## config.mk

```make
export PLATFORM = ihp-sg13g2
export DESIGN_NAME = stack_machine_multi_accel_adapter_flat
export DESIGN_NICKNAME = d
export VERILOG_FILES = /design/src/rtl/stack_machine_multi_accel_adapter_pkg.sv /design/src/rtl/stack_machine_multi_accel_adapter_if.sv /design/src/rtl/stack_machine_multi_accel_adapter_lane_ctrl.sv /design/src/rtl/stack_machine_multi_accel_adapter.sv /design/src/flat_wrapper.sv
export SDC_FILE = /design/constraint.sdc
export NUM_CORES = 2
export LEC_CHECK = 0
export BUFFER_PORTS_ARGS = -buffer_cell sg13g2_buf_2
export CAP_MARGIN = 20
export CORE_MARGIN = 20
export CORE_UTILIZATION = 45
export DETAILED_ROUTE_END_ITERATION = 6
export PLACE_DENSITY_LB_ADDON = 0.05
export SLEW_MARGIN = 0
export SYNTH_ARGS = -nofsm -noshare
export SYNTH_HDL_FRONTEND = slang
export SYNTH_SLANG_ARGS = --single-unit
```

## constraint.sdc

```tcl
create_clock -name clk -period 3.7 [get_ports clk]
set_clock_uncertainty 0.15 [all_clocks]
set_input_delay 0.185 -clock clk [delete_from_list [all_inputs] [get_ports clk]]
set_output_delay 0.185 -clock clk [all_outputs]
set_load 0.02 [all_outputs]
```

## src/rtl/stack_machine_multi_accel_adapter_pkg.sv

```systemverilog
// Shared encodings, marker words and width helpers for the multi-lane stack-machine adapter.
package stack_machine_pkg;

    localparam int unsigned ACCEL_W    = 16;
    localparam logic [15:0] END_MARKER = 16'hFFFF;
    localparam logic [15:0] SKIP_WORD  = 16'hFFFF;

    typedef enum logic [1:0] {
        S_LOAD_TYPE,
        S_LOAD_INT,
        S_LOAD_FRAC,
        S_RUN
    } top_state_e;

    typedef enum logic [1:0] {
        L_IDLE,
        L_START,
        L_BUSY,
        L_DONE
    } lane_state_e;

    function automatic int unsigned number_width(input int unsigned int_w, input int unsigned frac_w);
        return int_w + frac_w;
    endfunction

    // Queue item carries a one-bit type ahead of the fixed-point number.
    function automatic int unsigned item_width(input int unsigned int_w, input int unsigned frac_w);
        return number_width(int_w, frac_w) + 1;
    endfunction

    function automatic int unsigned queue_index_width(input int unsigned size);
        return (size > 1) ? $clog2(size) : 1;
    endfunction

    function automatic int unsigned queue_length_width(input int unsigned size);
        return $clog2(size + 1);
    endfunction

endpackage

```

## src/rtl/stack_machine_multi_accel_adapter_if.sv

```systemverilog
// 16-bit accelerator word port: host (master) writes program/X words, reads Y words.
interface stack_machine_multi_accel_adapter_if;
    logic        accel_can_read;
    logic        accel_can_write;
    logic        accel_read_enable;
    logic        accel_write_enable;
    logic [15:0] accel_read_data;
    logic [15:0] accel_write_data;

    modport master (
        input  accel_can_read, accel_can_write, accel_read_data,
        output accel_read_enable, accel_write_enable, accel_write_data
    );

    modport slave (
        output accel_can_read, accel_can_write, accel_read_data,
        input  accel_read_enable, accel_write_enable, accel_write_data
    );
endinterface

```

## src/rtl/stack_machine_multi_accel_adapter_lane_ctrl.sv

```systemverilog
// Per-lane IDLE/START/BUSY/DONE sequencer holding the lane's X and the captured Y/skip result.
module stack_machine_lane_ctrl
    import stack_machine_pkg::*;
#(
    parameter int unsigned X_WIDTH = 10,
    parameter int unsigned Y_WIDTH = 9
) (
    input  logic               clk,
    input  logic               rst,
    input  logic               accept_i,
    input  logic [X_WIDTH-1:0] x_i,
    input  logic               read_i,
    input  logic               sm_ready_i,
    input  logic [Y_WIDTH-1:0] sm_y_i,
    input  logic               sm_skip_i,
    output logic               sm_start_o,
    output logic [X_WIDTH-1:0] sm_x_o,
    output logic               idle_o,
    output logic               done_o,
    output logic [Y_WIDTH-1:0] y_o,
    output logic               skip_o
);

    lane_state_e        state_q;
    logic [X_WIDTH-1:0] x_q;
    logic [Y_WIDTH-1:0] y_q;
    logic               skip_q;

    always_ff @(posedge clk or posedge rst) begin
        if (rst) begin
            state_q <= L_IDLE;
            x_q     <= '0;
            y_q     <= '0;
            skip_q  <= 1'b0;
        end else begin
            unique case (state_q)
                L_IDLE: if (accept_i) begin
                    x_q     <= x_i;
                    state_q <= L_START;
                end
                // sm_ready is deliberately ignored while the start pulse is out.
                L_START: state_q <= L_BUSY;
                L_BUSY: if (sm_ready_i) begin
                    y_q     <= sm_y_i;
                    skip_q  <= sm_skip_i;
                    state_q <= L_DONE;
                end
                L_DONE: if (read_i) state_q <= L_IDLE;
                default: state_q <= L_IDLE;
            endcase
        end
    end

    assign sm_start_o = (state_q == L_START);
    assign sm_x_o     = x_q;
    assign idle_o     = (state_q == L_IDLE);
    assign done_o     = (state_q == L_DONE);
    assign y_o        = y_q;
    assign skip_o     = skip_q;

endmodule

```

## src/rtl/stack_machine_multi_accel_adapter.sv

```systemverilog
// Loads a shared program into the item queue, then dispatches X words round-robin to the lanes
// and returns Y words strictly in X order.
module stack_machine_multi_accel_adapter
    import stack_machine_pkg::*;
#(
    parameter int unsigned LANES                 = 4,
    parameter int unsigned INTEGER_PART_WIDTH    = 8,
    parameter int unsigned FRACTIONAL_PART_WIDTH = 8,
    parameter int unsigned OUTPUT_QUEUE_SIZE     = 64,
    parameter int unsigned HOR_ACTIVE_PIXELS     = 640,
    parameter int unsigned VER_ACTIVE_PIXELS     = 480
) (
    input  logic clk,
    input  logic rst,
    stack_machine_multi_accel_adapter_if.slave accel,
    output logic [LANES-1:0] sm_start,
    input  logic [LANES-1:0] sm_ready,
    output logic [LANES*$clog2(HOR_ACTIVE_PIXELS)-1:0] sm_x_input,
    input  logic [LANES*$clog2(VER_ACTIVE_PIXELS)-1:0] sm_y_output,
    input  logic [LANES-1:0] sm_skip_pixel,
    input  logic [LANES*queue_index_width(OUTPUT_QUEUE_SIZE)-1:0] sm_output_queue_index,
    input  logic [LANES-1:0] sm_output_queue_get,
    output logic [LANES*item_width(INTEGER_PART_WIDTH, FRACTIONAL_PART_WIDTH)-1:0] sm_output_queue_data_out,
    output logic [queue_length_width(OUTPUT_QUEUE_SIZE)-1:0] sm_output_queue_length,
    output logic sm_output_queue_ready,
    output logic overflow
);

    localparam int unsigned X_W    = $clog2(HOR_ACTIVE_PIXELS);
    localparam int unsigned Y_W    = $clog2(VER_ACTIVE_PIXELS);
    localparam int unsigned QI_W   = queue_index_width(OUTPUT_QUEUE_SIZE);
    localparam int unsigned LEN_W  = queue_length_width(OUTPUT_QUEUE_SIZE);
    localparam int unsigned ITEM_W = item_width(INTEGER_PART_WIDTH, FRACTIONAL_PART_WIDTH);
    localparam int unsigned PTR_W  = (LANES > 1) ? $clog2(LANES) : 1;

    top_state_e                    state_q;
    logic                          type_q;
    logic [INTEGER_PART_WIDTH-1:0] int_q;
    logic [LEN_W-1:0]              length_q;
    logic                          overflow_q;
    logic [PTR_W-1:0]              disp_ptr_q;
    logic [PTR_W-1:0]              rd_ptr_q;
    logic [ITEM_W-1:0]             queue_q [OUTPUT_QUEUE_SIZE];
    logic [ITEM_W-1:0]             qdata_q [LANES];

    logic [LANES-1:0] lane_idle, lane_done, lane_skip, lane_accept, lane_read;
    logic [Y_W-1:0]   lane_y [LANES];
    logic             wr_fire, rd_fire, is_end, all_idle, queue_full;
    logic [ITEM_W-1:0] new_item;

    function automatic logic [PTR_W-1:0] next_ptr(input logic [PTR_W-1:0] p);
        return (p == PTR_W'(LANES - 1)) ? '0 : PTR_W'(p + 1'b1);
    endfunction

    assign is_end     = (accel.accel_write_data == END_MARKER);
    assign all_idle   = &lane_idle;
    assign queue_full = (length_q == LEN_W'(OUTPUT_QUEUE_SIZE));
    assign new_item   = {type_q, int_q, accel.accel_write_data[FRACTIONAL_PART_WIDTH-1:0]};

    // End-of-frame is only taken once every lane has drained; looks at the live write word.
    always_comb begin
        accel.accel_can_write = 1'b1;
        if (state_q == S_RUN) begin
            accel.accel_can_write = lane_idle[disp_ptr_q] && (!is_end || all_idle);
        end
    end

    assign accel.accel_can_read  = lane_done[rd_ptr_q];
    assign accel.accel_read_data = lane_skip[rd_ptr_q] ? SKIP_WORD : ACCEL_W'(lane_y[rd_ptr_q]);
    assign wr_fire = accel.accel_write_enable && accel.accel_can_write;
    assign rd_fire = accel.accel_read_enable && accel.accel_can_read;

    always_ff @(posedge clk or posedge rst) begin
        if (rst) begin
            state_q    <= S_LOAD_TYPE;
            type_q     <= 1'b0;
            int_q      <= '0;
            length_q   <= '0;
            overflow_q <= 1'b0;
            disp_ptr_q <= '0;
            rd_ptr_q   <= '0;
        end else begin
            if (rd_fire) rd_ptr_q <= next_ptr(rd_ptr_q);
            if (wr_fire) begin
                unique case (state_q)
                    S_LOAD_TYPE: begin
                        type_q  <= accel.accel_write_data[0];
                        state_q <= accel.accel_write_data[1] ? S_LOAD_INT : S_RUN;
                    end
                    S_LOAD_INT: begin
                        int_q   <= accel.accel_write_data[INTEGER_PART_WIDTH-1:0];
                        state_q <= S_LOAD_FRAC;
                    end
                    S_LOAD_FRAC: begin
                        if (queue_full) overflow_q <= 1'b1;
                        else            length_q   <= LEN_W'(length_q + 1'b1);
                        state_q <= S_LOAD_TYPE;
                    end
                    S_RUN: begin
                        if (is_end) begin
                            length_q   <= '0;
                            overflow_q <= 1'b0;
                            state_q    <= S_LOAD_TYPE;
                        end else begin
                            disp_ptr_q <= next_ptr(disp_ptr_q);
                        end
                    end
                    default: state_q <= S_LOAD_TYPE;
                endcase
            end
        end
    end

    // Program storage has no reset; only [0, length) is ever meaningful.
    always_ff @(posedge clk) begin
        if (wr_fire && state_q == S_LOAD_FRAC && !queue_full) begin
            queue_q[length_q[QI_W-1:0]] <= new_item;
        end
    end

    always_ff @(posedge clk or posedge rst) begin
        if (rst) begin
            for (int unsigned i = 0; i < LANES; i++) qdata_q[i] <= '0;
        end else begin
            for (int unsigned i = 0; i < LANES; i++) begin
                if (sm_output_queue_get[i]) qdata_q[i] <= queue_q[sm_output_queue_index[i*QI_W +: QI_W]];
            end
        end
    end

    for (genvar g = 0; g < LANES; g++) begin : g_lane
        assign lane_accept[g] = wr_fire && (state_q == S_RUN) && !is_end && (disp_ptr_q == PTR_W'(g));
        assign lane_read[g]   = rd_fire && (rd_ptr_q == PTR_W'(g));
        assign sm_output_queue_data_out[g*ITEM_W +: ITEM_W] = qdata_q[g];

        stack_machine_lane_ctrl #(
            .X_WIDTH (X_W),
            .Y_WIDTH (Y_W)
        ) u_lane (
            .clk        (clk),
            .rst        (rst),
            .accept_i   (lane_accept[g]),
            .x_i        (accel.accel_write_data[X_W-1:0]),
            .read_i     (lane_read[g]),
            .sm_ready_i (sm_ready[g]),
            .sm_y_i     (sm_y_output[g*Y_W +: Y_W]),
            .sm_skip_i  (sm_skip_pixel[g]),
            .sm_start_o (sm_start[g]),
            .sm_x_o     (sm_x_input[g*X_W +: X_W]),
            .idle_o     (lane_idle[g]),
            .done_o     (lane_done[g]),
            .y_o        (lane_y[g]),
            .skip_o     (lane_skip[g])
        );
    end

    assign sm_output_queue_length = length_q;
    assign sm_output_queue_ready  = 1'b1;
    assign overflow               = overflow_q;

endmodule

```

## src/flat_wrapper.sv

```systemverilog
// flat-port wrapper written by rule: the top's interface ports become plain ports
module stack_machine_multi_accel_adapter_flat import stack_machine_pkg::*;
#(
    parameter int unsigned LANES                 = 4,
    parameter int unsigned INTEGER_PART_WIDTH    = 8,
    parameter int unsigned FRACTIONAL_PART_WIDTH = 8,
    parameter int unsigned OUTPUT_QUEUE_SIZE     = 64,
    parameter int unsigned HOR_ACTIVE_PIXELS     = 640,
    parameter int unsigned VER_ACTIVE_PIXELS     = 480
)
  (clk, rst, sm_start, sm_ready, sm_x_input, sm_y_output, sm_skip_pixel, sm_output_queue_index, sm_output_queue_get, sm_output_queue_data_out, sm_output_queue_length, sm_output_queue_ready, overflow, accel_accel_can_read, accel_accel_can_write, accel_accel_read_data, accel_accel_read_enable, accel_accel_write_enable, accel_accel_write_data);
  stack_machine_multi_accel_adapter_if accel_i ();
  input  logic clk;
  input  logic rst;
  output logic [LANES-1:0] sm_start;
  input  logic [LANES-1:0] sm_ready;
  output logic [LANES*$clog2(HOR_ACTIVE_PIXELS)-1:0] sm_x_input;
  input  logic [LANES*$clog2(VER_ACTIVE_PIXELS)-1:0] sm_y_output;
  input  logic [LANES-1:0] sm_skip_pixel;
  input  logic [LANES*queue_index_width(OUTPUT_QUEUE_SIZE)-1:0] sm_output_queue_index;
  input  logic [LANES-1:0] sm_output_queue_get;
  output logic [LANES*item_width(INTEGER_PART_WIDTH, FRACTIONAL_PART_WIDTH)-1:0] sm_output_queue_data_out;
  output logic [queue_length_width(OUTPUT_QUEUE_SIZE)-1:0] sm_output_queue_length;
  output logic sm_output_queue_ready;
  output logic overflow;
  output wire logic [$bits(accel_i.accel_can_read)-1:0] accel_accel_can_read;
  output wire logic [$bits(accel_i.accel_can_write)-1:0] accel_accel_can_write;
  output wire logic [$bits(accel_i.accel_read_data)-1:0] accel_accel_read_data;
  input wire logic [$bits(accel_i.accel_read_enable)-1:0] accel_accel_read_enable;
  input wire logic [$bits(accel_i.accel_write_enable)-1:0] accel_accel_write_enable;
  input wire logic [$bits(accel_i.accel_write_data)-1:0] accel_accel_write_data;
  assign accel_accel_can_read = accel_i.accel_can_read;
  assign accel_accel_can_write = accel_i.accel_can_write;
  assign accel_accel_read_data = accel_i.accel_read_data;
  assign accel_i.accel_read_enable = accel_accel_read_enable;
  assign accel_i.accel_write_enable = accel_accel_write_enable;
  assign accel_i.accel_write_data = accel_accel_write_data;
  stack_machine_multi_accel_adapter #(.LANES(LANES), .INTEGER_PART_WIDTH(INTEGER_PART_WIDTH), .FRACTIONAL_PART_WIDTH(FRACTIONAL_PART_WIDTH), .OUTPUT_QUEUE_SIZE(OUTPUT_QUEUE_SIZE), .HOR_ACTIVE_PIXELS(HOR_ACTIVE_PIXELS), .VER_ACTIVE_PIXELS(VER_ACTIVE_PIXELS)) u_core (.clk(clk), .rst(rst), .accel(accel_i), .sm_start(sm_start), .sm_ready(sm_ready), .sm_x_input(sm_x_input), .sm_y_output(sm_y_output), .sm_skip_pixel(sm_skip_pixel), .sm_output_queue_index(sm_output_queue_index), .sm_output_queue_get(sm_output_queue_get), .sm_output_queue_data_out(sm_output_queue_data_out), .sm_output_queue_length(sm_output_queue_length), .sm_output_queue_ready(sm_output_queue_ready), .overflow(overflow));
endmodule
```

**Word level (Yosys, flattened, before mapping)**

Memories as Yosys holds them, arrays and structs flattened. A register that Yosys moved wholly into a read port is not among the register bits.
Index checks and enable logic that the tools add are counted.

- Input bits: 92
- RAM bits: 1,088
- Memories kept: 1
- Flip-flop bits (word level): 111
- Logic and storage cells: 155
- Memory bits (read-only): 0
- Latch bits: 0

Memory list:

| memory | words | width | rd ports | clocked after Yosys merged registers in | wr ports | line | RTL |
|---|---|---|---|---|---|---|---|
| u_core.queue_q | 64 | 17 | 4 | 4 | 1 | stack_machine_multi_accel_adapter.sv:43 | `logic [ITEM_W-1:0] queue_q [OUTPUT_QUEUE_SIZE];` |

- Shift operators: 0
- $add $sub $neg: 3
- Multiply operators: 0
- Muxes and demuxes: 40
- Bitwise gates (word level): 2
- Equal/unequal tests: 38
- Reduce and logical (&&, ||, !) cells: 45
- Div/mod/pow operators: 0
- Magnitude comparators: 3

Operator list:

| kind | count |
|---|---|
| case mux 2 bit (4 select lines) | 5 |
| 2-to-1 mux 2 bit | 16 |
| equality test 2 bit, second input constant | 14 |
| != test 2 bit, second input constant | 13 |
| AND reduction 2 bit | 11 |
| binary-select mux 9 bit (select 2 bit) | 1 |
| 2-to-1 mux 9 bit | 2 |
| equality test 16 bit, second input constant | 1 |
| 2-to-1 mux 16 bit | 1 |
| logical AND 1 bit | 15 |
| AND reduction 3 bit | 5 |
| equality test 2 x 1 -> 1 bit, second input constant | 7 |
| zero test 2 bit | 7 |
| 2-to-1 mux 7 bit | 2 |
| case mux 7 bit (2 select lines) | 1 |
| AND reduction 4 bit | 3 |
| 2-to-1 mux 1 bit | 8 |
| adder 7 x 1 -> 7 bit, second input constant | 1 |
| equality test 7 bit, second input constant | 1 |
| binary-select mux 1 bit (select 2 bit) | 3 |
| less-than comparator 2 x 3 -> 1 bit, second input constant | 2 |
| adder 2 x 1 -> 2 bit, second input constant | 2 |
| != test 2 x 1 -> 1 bit, second input constant | 2 |
| greater-or-equal comparator 3 bit, second input constant | 1 |
| other kinds (6) | 7 |

**Depth between registers and ports, before layout**

- Depth in word-level cells: 11
- Mapped depth: 12
- Gate-level depth less buffers: 6

**Modules after synthesis**

From an unflattened synthesis, not the netlist that was laid out.

- Cells, all modules: 7,083
- Area, all modules: 161,147.5 um2

By module, submodules not included:

| module | times used | cells each | area each (um2) |
|---|---|---|---|
| stack_machine_multi_accel_adapter | 1 | 6,859 | 154,760.8 |
| stack_machine_lane_ctrl | 4 | 56 | 1,596.7 |

**Least setup slack after synthesis**

Ideal clock, no wire load.

- Kind: register to register
- Start: reg u_core.state_q[1]
- End: mem u_core.queue_q[0][10] (netlist bit)
- Slack: 2.147 ns
- Buffers on the path: 6
- Data arrival time: 1.281 ns
- Stages on the path, launching flop included: 13
- Cell sequence: dfrbpq_1 buf_16 nand2_2 nor2_2 buf_8 nand2b_2 buf_4 nor4_2 buf_8 and2_2 buf_16 buf_16 mux2_1

- Word-level cells in the longest chain between the ends: 7
- Elaborated cells between the ends (all ways): 8
- Those cells by class: eq/ne: 2; mux: 3; reduce/logical: 3

Ends and longest elaborated chain:

| what | line | RTL |
|---|---|---|
| from (decl) | stack_machine_multi_accel_adapter.sv:36 | `top_state_e state_q;` |
| from (signal assigned) | stack_machine_multi_accel_adapter.sv:88 | `state_q <= accel.accel_write_data[1] ? S_LOAD_INT : S_RUN;` |
| equality test 2 bit | stack_machine_multi_accel_adapter.sv:63 | `if (state_q == S_RUN) begin` |
| 2-to-1 mux 1 bit | stack_machine_multi_accel_adapter.sv:63 |  |
| logical AND 1 bit | stack_machine_multi_accel_adapter.sv:70 | `assign wr_fire = accel.accel_write_enable && accel.accel_can_write;` |
| logical AND 1 bit (*) (2 in series) | stack_machine_multi_accel_adapter.sv:116 | `if (wr_fire && state_q == S_LOAD_FRAC && !queue_full) begin` |
| 2-to-1 mux 1 bit (*) | stack_machine_multi_accel_adapter.sv:116 |  |
| 2-to-1 mux 1 bit (not written as such) (*) | stack_machine_multi_accel_adapter.sv:117 | `queue_q[length_q[QI_W-1:0]] <= new_item;` |
| to (decl) | stack_machine_multi_accel_adapter.sv:43 |  |

Mark *: on every way between the ends. The rest lies on a longest branch, timed or not.

**Worst setup path in the final report**

- Start: in accel_accel_write_enable
- End: mem u_core.queue_q[56][4] (netlist bit)

- Word-level cells in the longest chain between the ends: 5

Ends and longest elaborated chain:

| what | line | RTL |
|---|---|---|
| from (decl) | flat_wrapper.sv:30 | `input wire logic [$bits(accel_i.accel_write_enable)-1:0] accel_accel_write_enable;` |
| logical AND 1 bit | stack_machine_multi_accel_adapter.sv:70 |  |
| logical AND 1 bit (2 in series) | stack_machine_multi_accel_adapter.sv:116 |  |
| 2-to-1 mux 1 bit | stack_machine_multi_accel_adapter.sv:116 |  |
| 2-to-1 mux 1 bit (not written as such) | stack_machine_multi_accel_adapter.sv:117 |  |

Every way passes these cells.

==> flow_metrics.env <==
export IMPL_run_status="complete, but fails checks"
export IMPL_violations="max-fanout violations"
export IMPL_timing_critical_path_arrival_ns=2.97
export IMPL_detailedRoute_firstIterationViolations=5585
export IMPL_deepest_clock_path_buffer_count=4
export IMPL_timing_setup_tns_ns=0
export IMPL_antenna_left=0
export IMPL_final_common_cell="sg13g2_mux2_1"
export IMPL_detailroute_wirelength_metal4_um=30600
export IMPL_overall_global_routing_resource_usage=0.163
export IMPL_detailedRoute_firstPassIterationCount=5
export IMPL_initial_core_util=0.455
export IMPL_flip_flop_and_latch_count_after_synthesis=1267
export IMPL_postSynthAreaPerCell_sq_um=23.3
export IMPL_number_of_gates_resized_after_cts=0
export IMPL_reg_to_reg_setup_timing_slack_ns=0.98
export IMPL_placement_cell_area_sq_um=161000
export IMPL_timing_hold_violations_final=0
export IMPL_worst_path_max_fanout=10
export IMPL_final_period_utilization=0.754
export IMPL_number_of_rows_created_at_floorplan=157
export IMPL_ratio_of_cells_with_drive_above_1_in_the_final_layout=0.0916
export IMPL_place_hpwl_um=425000
export IMPL_period_minus_slack_ns=2.79
export IMPL_wl_metal3_um=258000
export IMPL_area_growth_synth_to_final_pct=6.79
export IMPL_antenna_found_initial=16
export IMPL_htreeDepth=5
export IMPL_cts_tree="done"
export IMPL_max_vdd_ir_drop_mv=4.85
export IMPL_totalWireLength_um=535000
export IMPL_route_detailed_drc=0
export IMPL_layout_common_cells="sg13g2_mux2_1, sg13g2_dfrbpq_1, sg13g2_mux4_1"
export IMPL_cts_root_buffer="sg13g2_buf_16"
export IMPL_criticalPathCategory="input pin to register"
export IMPL_fmax_mhz=358
export IMPL_clock_sink_count=1267
export IMPL_startpoint_type="input pin"
export IMPL_relSlewSlack=0.481
export IMPL_num_vias=62100
export IMPL_largest_net_degree_at_the_start_of_global_routing=17
export IMPL_yosysSeqAreaShare=0.384
export IMPL_slew_viol_final=0
export IMPL_ctsHoldBuffers=118
export IMPL_clkLatencyLatePin_ns=0.45
export IMPL_gp_congestion=0.567
export IMPL_worstHoldPathType="register to register"
export IMPL_placeableCoreArea_sq_um=356000
export IMPL_max_fanout_violation_count=2
export IMPL_path_clk_slew_ns=0.02
export IMPL_end_kind="register"
export IMPL_floorplan_die_area_sq_um=409000
export IMPL_drt_metal2_wl_um=242000
export IMPL_cts_post_setup_buffers_inserted=0
export IMPL_cts_buffers=208
export IMPL_nets=7825
export IMPL_pwr_density_cell_nw_per_um2=234
export IMPL_worst_pin_slew_ns=1.30
export IMPL_grt_setup_unrepaired="false"
export IMPL_mappedNetlistArea_sq_um=162000
export IMPL_die_width_um=640
export IMPL_max_cap_violations=0
export IMPL_dominantRegCellSynth="sg13g2_dfrbpq_1"
export IMPL_grt_first_pass_wirelength_um=698000
export IMPL_report_final_setup_viol=0
export IMPL_dr_max_layer_used="Metal5"
export IMPL_ys_warnings_count=1
export IMPL_floorplan_tapcells=0
export IMPL_global_route_overflow_total=0
export IMPL_grt_pass1_vias=62700
export IMPL_detail_route_vias_per_cell=8.03
export IMPL_fp_dieH_um=640
export IMPL_boundary_pins=231
export IMPL_synth_distinct_cells=38
export IMPL_drt_wirelength_per_cell_um=69.1
export IMPL_static_leakage_nw=12500
export IMPL_finish_instance_area_sq_um=173000
export IMPL_worst_ep_required_time_ns=3.88
export IMPL_synth_cells=6943
export IMPL_buffer_ports_inserted=229
-- layer usage --
| metal | global-route usage | up-vias |
|---|---|---|
| Metal5 | 0.00343 | - |
| Metal4 | 0.0140 | 192 |
| Metal1 | - | 28000 |
| Metal2 | 0.355 | 31200 |
| Metal3 | 0.286 | 2675 |
-- worst max-delay path, stage by stage --
cell and delay (ns):
sg13g2_dlygate4sd3_1 0.38, sg13g2_buf_2 0.12, sg13g2_nand2_2 0.10, sg13g2_nor2_2 0.18, sg13g2_and2_1 0.22, sg13g2_nand2b_2 0.19, sg13g2_nor2_1 0.90, sg13g2_buf_4 0.46
sg13g2_mux2_1 0.21
-- worst paths after layout --
path	start	end	cells past startpoint
worst min register to register	u_core.g_lane[2].u_lane.y_o[7]	u_core.g_lane[2].u_lane.y_o[7]	1
max in group asynchronous	rst	u_core.g_lane[1].u_lane.sm_x_o[9]	6
worst max-delay path	accel_accel_write_enable	u_core.queue_q[56][4]	9
min in group asynchronous	rst	u_core.int_q[2]	2
worst min-delay path	u_core.g_lane[2].u_lane.y_o[7]	u_core.g_lane[2].u_lane.y_o[7]	1
worst max register to register	u_core.state_q[1]	u_core.queue_q[56][4]	7
-- report_power, final --
group	internal (mW)	switching (mW)	total, mW
combinational	3.37	3.22	6.59
sequential	20.0	0.969	21.0
clock	8.27	4.64	12.9
-- kinds of logic (layout without fill, tap and decap cells) --
family          after synthesis  count (layout)  synth area share
compound gates              453             453            0.0289
simple gates                846             846            0.0458
buf+inv                    1904            1606             0.117
mux                        2469            2469             0.425
xor+xnor                      3               3          0.000269
other cells                   1            1095         0.0000449
flops                      1267            1267             0.384
-- cells in the mapped netlist (all sizes together), types with 8 or more instances --
library cell	count	area (sq um)
nor4	28	327
mux4	1197	45600
nand3	100	907
nand2b	111	1040
dfrbpq	1267	62100
nor3	57	539
and2	58	528
nor2	177	1340
nand4	27	294
or2	20	181
buf	1867	18700
a21o	8	102
mux2	1272	23100
nor2b	71	644
a22oi	173	1880
nand3b	11	140
o21ai	145	1320
a221oi	42	610
inv	37	205
nand2	172	1280
a21oi	85	771
-- per-stage QoR --
stage               power (mW)   util  hold WS (ns)  setup WS [ns]  instances
floorplan                 25.7      -         0.149          0.117       8031
CTS                       40.3  0.486       0.00319           1.02       7733
detailed placement        27.5  0.454         0.161          0.939       7405
finish                    40.5  0.486         0.165          0.910       7739
global route              41.4  0.486        0.0187          0.930       7733
global placement          27.4  0.454         0.159          0.939       7405
-- area by class of cell --
class	count	area (sq um)
diodes	6	32.7
clock buffers	210	9530
fillers	19200	183000
inverters	37	205
multi-input cells	3771	80800
flip-flops and latches	1267	62100
tie cells	1089	7900
repair buffers	1359	12200
-- flip-flops by register name, indices dropped and copies added (netlist names) --
| signal | count |
|---|---|
| u_core.queue_q | 1088 |
| u_core.overflow | 1 |
| u_core.type_q | 1 |
| u_core.disp_ptr_q | 2 |
| u_core.rd_ptr_q | 2 |
| u_core.g_lane.u_lane.skip_o | 4 |
| u_core.g_lane.u_lane.y_o | 36 |
| u_core.sm_output_queue_length | 7 |
| u_core.state_q | 2 |
| u_core.int_q | 8 |
| u_core.g_lane.u_lane.sm_x_o | 40 |
| u_core.sm_output_queue_data_out | 68 |
| u_core.g_lane.u_lane.state_q | 8 |
(Power assumes the default switching activity.)
